`src/rtl/pipe_pkg.sv`:
```
// Shared types and constants for the instruction-fetch sequencing logic.
// Latency: n/a (definitions only). Backpressure: n/a.
package pipe_pkg;

    typedef enum logic [1:0] {
        ST_BOOT  = 2'd0,
        ST_RUN   = 2'd1,
        ST_HALT  = 2'd2,
        ST_FAULT = 2'd3
    } state_e;

    localparam logic [1:0] PCS_SEQ = 2'b00;
    localparam logic [1:0] PCS_BR  = 2'b01;
    localparam logic [1:0] PCS_JR  = 2'b10;
    localparam logic [1:0] PCS_J   = 2'b11;

    localparam logic [31:0] DEFAULT_RESET_PC = 32'h0000_0000;

endpackage

```
`src/rtl/sat_counter.sv`:
```
// Saturating up-counter with synchronous active-low clear.
// Latency: count visible one cycle after inc. Backpressure: none; sticks at all-ones.
module sat_counter #(
    parameter int W = 16
) (
    input  logic         clock,
    input  logic         clr_n,
    input  logic         inc,
    output logic [W-1:0] cnt
);

    logic [W-1:0] cnt_q;

    always_ff @(posedge clock) begin
        if (!clr_n) begin
            cnt_q <= '0;
        end else if (inc && (cnt_q != '1)) begin
            cnt_q <= cnt_q + 1'b1;
        end
    end

    assign cnt = cnt_q;

endmodule

```
`src/rtl/pipe_fetch_ctrl.sv`:
```
// Fetch-stage sequencer: owns the PC, gates PC/IR writes through boot, stall, halt and fault.
// Latency: npc accepted at an edge shows on pc after that edge; enables are combinational.
// Backpressure: stall holds pc and IR in place; halt and fault freeze fetch until reset.
module pipe_fetch_ctrl
    import pipe_pkg::*;
#(
    parameter logic [31:0] RESET_PC    = DEFAULT_RESET_PC,
    parameter int          BOOT_CYCLES = 1,
    parameter int          CNT_W       = 16
) (
    input  logic             clock,
    input  logic             resetn,
    input  logic [31:0]      npc,
    input  logic [1:0]       pcsource,
    input  logic             stall,
    input  logic             halt,
    output logic [31:0]      pc,
    output logic             pc_we,
    output logic             ir_we,
    output logic             fetch_valid,
    output logic             fault,
    output logic [CNT_W-1:0] stall_cnt,
    output logic [CNT_W-1:0] redirect_cnt
);

    localparam logic [3:0] BOOT_INIT = 4'(BOOT_CYCLES - 1);

    state_e      state_q, state_d;
    logic [31:0] pc_q, pc_d;
    logic [3:0]  boot_q, boot_d;
    logic        fault_q, fault_d;

    logic run;
    logic misaligned;
    logic accept;
    logic stall_inc;
    logic redir_inc;

    // Priority inside RUN: halt, then stall, then alignment check, then update.
    assign run        = (state_q == ST_RUN);
    assign misaligned = (npc[1:0] != 2'b00);
    assign accept     = run && !halt && !stall && !misaligned;
    assign stall_inc  = run && !halt && stall;
    assign redir_inc  = accept && (pcsource != PCS_SEQ);

    always_comb begin
        state_d = state_q;
        pc_d    = pc_q;
        boot_d  = boot_q;
        fault_d = fault_q;
        case (state_q)
            ST_BOOT: begin
                if (boot_q == 4'd0) begin
                    state_d = ST_RUN;
                end else begin
                    boot_d = boot_q - 4'd1;
                end
            end
            ST_RUN: begin
                if (halt) begin
                    state_d = ST_HALT;
                end else if (stall) begin
                    state_d = ST_RUN;
                end else if (misaligned) begin
                    state_d = ST_FAULT;
                    fault_d = 1'b1;
                end else begin
                    pc_d = npc;
                end
            end
            ST_HALT:  state_d = ST_HALT;
            ST_FAULT: state_d = ST_FAULT;
            default:  state_d = ST_BOOT;
        endcase
    end

    always_ff @(posedge clock) begin
        if (!resetn) begin
            state_q <= ST_BOOT;
            pc_q    <= RESET_PC;
            boot_q  <= BOOT_INIT;
            fault_q <= 1'b0;
        end else begin
            state_q <= state_d;
            pc_q    <= pc_d;
            boot_q  <= boot_d;
            fault_q <= fault_d;
        end
    end

    sat_counter #(.W(CNT_W)) u_stall_cnt (
        .clock (clock),
        .clr_n (resetn),
        .inc   (stall_inc),
        .cnt   (stall_cnt)
    );

    sat_counter #(.W(CNT_W)) u_redirect_cnt (
        .clock (clock),
        .clr_n (resetn),
        .inc   (redir_inc),
        .cnt   (redirect_cnt)
    );

    assign pc          = pc_q;
    assign pc_we       = accept;
    assign ir_we       = accept;
    assign fetch_valid = accept;
    assign fault       = fault_q;

endmodule
```
`config.mk`:
```
export PLATFORM = asap7
export DESIGN_NAME = pipe_fetch_ctrl
export DESIGN_NICKNAME = d
export VERILOG_FILES = /design/src/rtl/pipe_pkg.sv /design/src/rtl/sat_counter.sv /design/src/rtl/pipe_fetch_ctrl.sv
export SDC_FILE = /design/constraint.sdc
export NUM_CORES = 1
export LEC_CHECK = 0
export ABC_AREA = 1
export ABC_CLOCK_PERIOD_IN_PS = 368
export BUFFER_PORTS_ARGS = -buffer_cell BUFx2_ASAP7_75t_R
export CAP_MARGIN = 20
export CELL_PAD_IN_SITES_DETAIL_PLACEMENT = 1
export CELL_PAD_IN_SITES_GLOBAL_PLACEMENT = 1
export CORE_MARGIN = 1
export CORE_UTILIZATION = 35
export CORNER = TC
export DETAILED_ROUTE_END_ITERATION = 7
export GPL_ROUTABILITY_DRIVEN = 0
export PLACE_DENSITY_LB_ADDON = 0.1
export SYNTH_ARGS = -nofsm -noshare
export SYNTH_HDL_FRONTEND = slang
export SYNTH_SLANG_ARGS = --single-unit
```
`constraint.sdc`:
```
# times in ps, capacitances in fF
create_clock -name clock -period 368 [get_ports clock]
set_input_delay 55.2 -clock clock [delete_from_list [all_inputs] [get_ports clock]]
set_output_delay 55.2 -clock clock [all_outputs]
set_load 5 [all_outputs]
```
# After elaboration in Yosys (flattened, before gate mapping)
# Index checks and enable logic that the tools add are counted.
# word_totals
reg_bits	71
in_bits	38
out_inout_bits	68
wordCells	43
# classes
addsub	3
n_eq_ne	7
mux	5
bitwise	4
reduce_logical	18
# op_table
op	n
16-bit by 1-bit adder with 16-bit output, second input constant	2
16-bit inequality test, second input constant	2
2-bit two-way mux	4
2-bit case mux with 4 select lines	1
4-bit AND reduction	2
1-bit logical AND	7
2-bit equality test, second input constant	2
4-bit logical NOT	1
4-bit by 3-bit inequality test with 1-bit output, second input constant	1
1-bit NOT	4
2-bit AND reduction	2
2-bit nonzero test	2
4-bit by 1-bit subtractor with 4-bit output, second input constant	1
1-bit logical NOT	3
2-bit by 1-bit equality test with 1-bit output, second input constant	1
2-bit logical NOT	1
2-bit inequality test, second input constant	1

# Logic depth before layout (Yosys ltp)
# logic_depth
ltp_word	6
mapped_depth	8
ltp_nobuf	8

# Cells and area by module
# A second synthesis with hierarchy kept.
# hier_totals
cells_unflattened	490
area_unflattened_um2	59.734
# by_module_without_submodules
mod	instances	cells_per_inst	area_each_um2	seq_area_each_um2
sat_counter	2	138	15.499	4.666
pipe_fetch_ctrl	1	214	28.737	11.372

# Worst setup path before layout
# Ideal clock, no wire load.
# synth_path
path_type	flip-flop to output port
from	register state_q[1]
to	output ir_we
arrival_ps	247.0
required_ps	312.8
path_slack_ps	65.8
path_stages_with_launch	8
n_path_buf	2
path_cell_list	DFFHQNx1 INVx1 NOR2x1 AND2x2 NAND2x1 INVx1 BUFx3 BUFx2
# synth_between
elab_chain_cells	4
# synth_rtl
item	line	text
from (decl)	pipe_fetch_ctrl.sv:28	state_e state_q, state_d;
from (signal assigned)	pipe_fetch_ctrl.sv:84	state_q <= state_d;
2-bit by 1-bit equality test with 1-bit output	pipe_fetch_ctrl.sv:40	assign run = (state_q == ST_RUN);
1-bit logical AND (3 in a row)	pipe_fetch_ctrl.sv:42	assign accept = run && !halt && !stall && !misaligned;
to (decl)	pipe_fetch_ctrl.sv:19	output logic ir_we,
# No other way between the ends.

# Worst setup path in the final report
# layout_path
from	register state_q[1]
to	output fetch_valid
# layout_between
elab_chain_cells	4
# layout_rtl
item	line	text
2-bit by 1-bit equality test with 1-bit output	pipe_fetch_ctrl.sv:40	
1-bit logical AND (3 in a row)	pipe_fetch_ctrl.sv:42	
to (decl)	pipe_fetch_ctrl.sv:20	output logic fetch_valid,
# No other way between the ends.

==> reports/qor.csv <==
stage;metric;value;unit
detailed_routing;firstDrtPassIters;2;
die;chipWidth;14.7;um
clocking;cts_sinks;71;
synth;async_flop_share;0;%
layout;final_layout_size_suffix_gt1_share;41.1;%
timing;tns;0;ps
pwr;p_leak;63.4;nW
timing;max_freq;2860;MHz
detailed_routing;vias_per_cell;5.95;
layout;finalNonFillerCells;666;
clocking;cts_tree;done;
grt;overflow;0;
placed_design;hpwl;894;um
timing;period_minus_slack;349;ps
timing;skew;3.72;ps
placed_design;portBuffers;105;
die;io_pins;106;
synth;syn-instance-count;466;
synth;synth_fp_nets;504;
detailed_routing;final_antenna_net_count;0;
synth;ys_ff_latch;71;
clocking;post_cts_resized;1;
timing;slew_violations;0;
die;rows;46;
detailed_routing;routed_wirelength;1190;um
layout;area_growth;19.5;%
pwr;power_density;7110;nW/um^2
clocking;clock_path_buffers;2;
synth;yosys.area.top_type;DFFHQNx1;
grt;grt_max_degree;43;
synth;yosysMostFrequentCell;INVx1;
grt;track_usage;7.08;%
die;core_area;157;sq um
timing;rsz0062_at_grt;false;
detailed_routing;drtIter0Drc;56;
timing;fin_crit_sh;95.0;%
worst_hold_path;min_path_type;in2reg;
synth;synth_area_leaders;DFFHQNx1 (37%), OA21x2 (12%), NAND2x1 (10%);
detailed_routing;avgRoutedWirePerCell;1.79;um
die;die_y;14.7;um
layout;finalNetCount;608;
synth;yosysUniqueCellTypes;24;
grt;grt_pass1_wl;1950;um
critical_path;crit_path_max_fanout;14;
synth;ys_top_cells_by_count;INVx1 (74), DFFHQNx1 (71), NAND2x1 (65), OA21x2 (65), NOR2x1 (45);
synth;ys_warn_count;1;
synth;syn_area;56.3;sq um
clocking;root_buffer;BUFx4;
pwr;ir_drop;1.93;mV
job;cap_violations;0;
detailed_routing;drc;0;
timing;slew_headroom;63.1;%
die;start_util;35.9;%
critical_path;startpoint_type;register;
clocking;cts_hold_buf;0;
synth;synth.top_cell.area_share;36.8;%
detailed_routing;vias;3962;
timing;worst_slew_pin_slew;118;ps
clocking;clock_latency;63;ps
synth;ys.flop_type;DFFHQNx1;
die;die_area;216;sq um
timing;final_hold_viol_count;0;
critical_path;crit_type;reg2out;
synth;avgSynthCellArea;0.121;sq um
run_status;status;complete, no violations;
critical_path;endpoint_kind;primary output;
synth;yosysSeqAreaShare;36.8;%
critical_path;cp_data_required_time;313;ps
placed_design;dp.cells;651;
clocking;htree_levels;3;
clocking;post-cts-setup-buffers;0;
grt;grt_pass1_vias;4105;
critical_path;worstPathArrival;294;ps
clocking;clk_pin_slew_worst_paths;22;ps
clocking;cts_buffers;9;
layout;num_antenna_cells;0;
timing;setup_viol;0;
## final timing paths
kind,end,slack (ps),startpoint,depth (start not counted)
setup / recovery,fetch_valid,19,state_q[1],6
hold / removal,state_q[0],24,halt,3
setup reg to reg,pc[15],79,state_q[1],7
hold reg to reg,u_redirect_cnt.cnt[15],59,u_redirect_cnt.cnt[15],1
## kinds of logic (layout without fill, tap and decap cells)
group,after synthesis,after routing,share of synthesized area [%]
AOI/OAI and AO/OA,126,126,24.1
xor gates and xnor gates,12,12,3.42
buffers and inverters,100,208,9.82
and+or+nand+nor,157,157,25.9
DFF,71,71,36.8
## power by group
group	internal [mW]	switching, mW	leakage, nW
clock network	0.0888	0.0816	2.34
logic	0.0296	0.0356	45.5
registers	0.238	0.00480	15.6
total	0.356	0.122	63.4
## stage by stage
step / power [mW] / cell area (sq um) / setup slack [ps] / utilization [%] / hold WS (ps)
after floorplan: 0.303 / 56.3 / 65.8 / - / 56.2
after global placement: 0.317 / 65.4 / 70.1 / 41.7 / 58.8
after detailed placement: 0.318 / 65.4 / 63.5 / 41.7 / 59.1
after CTS: 0.483 / 67.2 / 15.8 / 42.8 / 21.7
after global routing: 0.493 / 67.2 / 5.37 / 42.8 / 20.8
final: 0.478 / 67.2 / 18.5 / 42.8 / 24.3
## flip-flops by register name, summed over array words and instances (netlist names)
| signal | count |
|---|---|
| fault | 1 |
| state_q | 2 |
| pc | 32 |
| u_redirect_cnt.cnt | 16 |
| boot_q | 4 |
| u_stall_cnt.cnt | 16 |
## worst max-delay path, stage by stage (launching register included)
cell and delay (ps):
DFFHQNx1 65, INVx1 22, NOR2x1 24, AND2x2 34, NAND2x1 18, INVx2 28
BUFx2 38
## placed cells by master, fill, tap and decap left out, types with 2 or more instances in the layout
cell,netlist,layout
OA21x2,65,65
BUFx10,0,3
NAND3x1,3,3
NAND2x1,65,65
BUFx4f,1,2
BUFx3,4,8
XOR2x2,12,12
AND2x2,12,12
NOR2x1,45,45
DFFHQNx1,71,71
AND3x1,17,17
NAND2x2,4,4
BUFx4,0,9
BUFx2,13,105
INVx1,74,73
AOI21x1,39,39
AO21x1,7,7
NOR2x2,5,5
OAI21x1,14,14
OR3x1,3,3
INVx2,6,7
## routing by layer
layer  GRT usage, %  wire, um  vias to the layer above  part of all wire [%]
M3             13.0       525                      149                    44
M1                -         -                     1661                     -
M5             3.06        54                        0                   4.5
M7                0         0                        -                     0
M2             16.4       529                     2092                    44
M6                0         0                        0                     0
M4             2.23        84                       60                   7.0
## cell type report
cell class	instances	area, sq um
flip-flops and latches	71	20.7
fillers	1074	89.7
well taps	92	2.68
clock buffers	14	1.76
multi-input cells	295	30.1
clock inverters	1	0.0729
inverters	80	3.60
repair buffers	113	8.35
(Power assumes the default switching activity.)
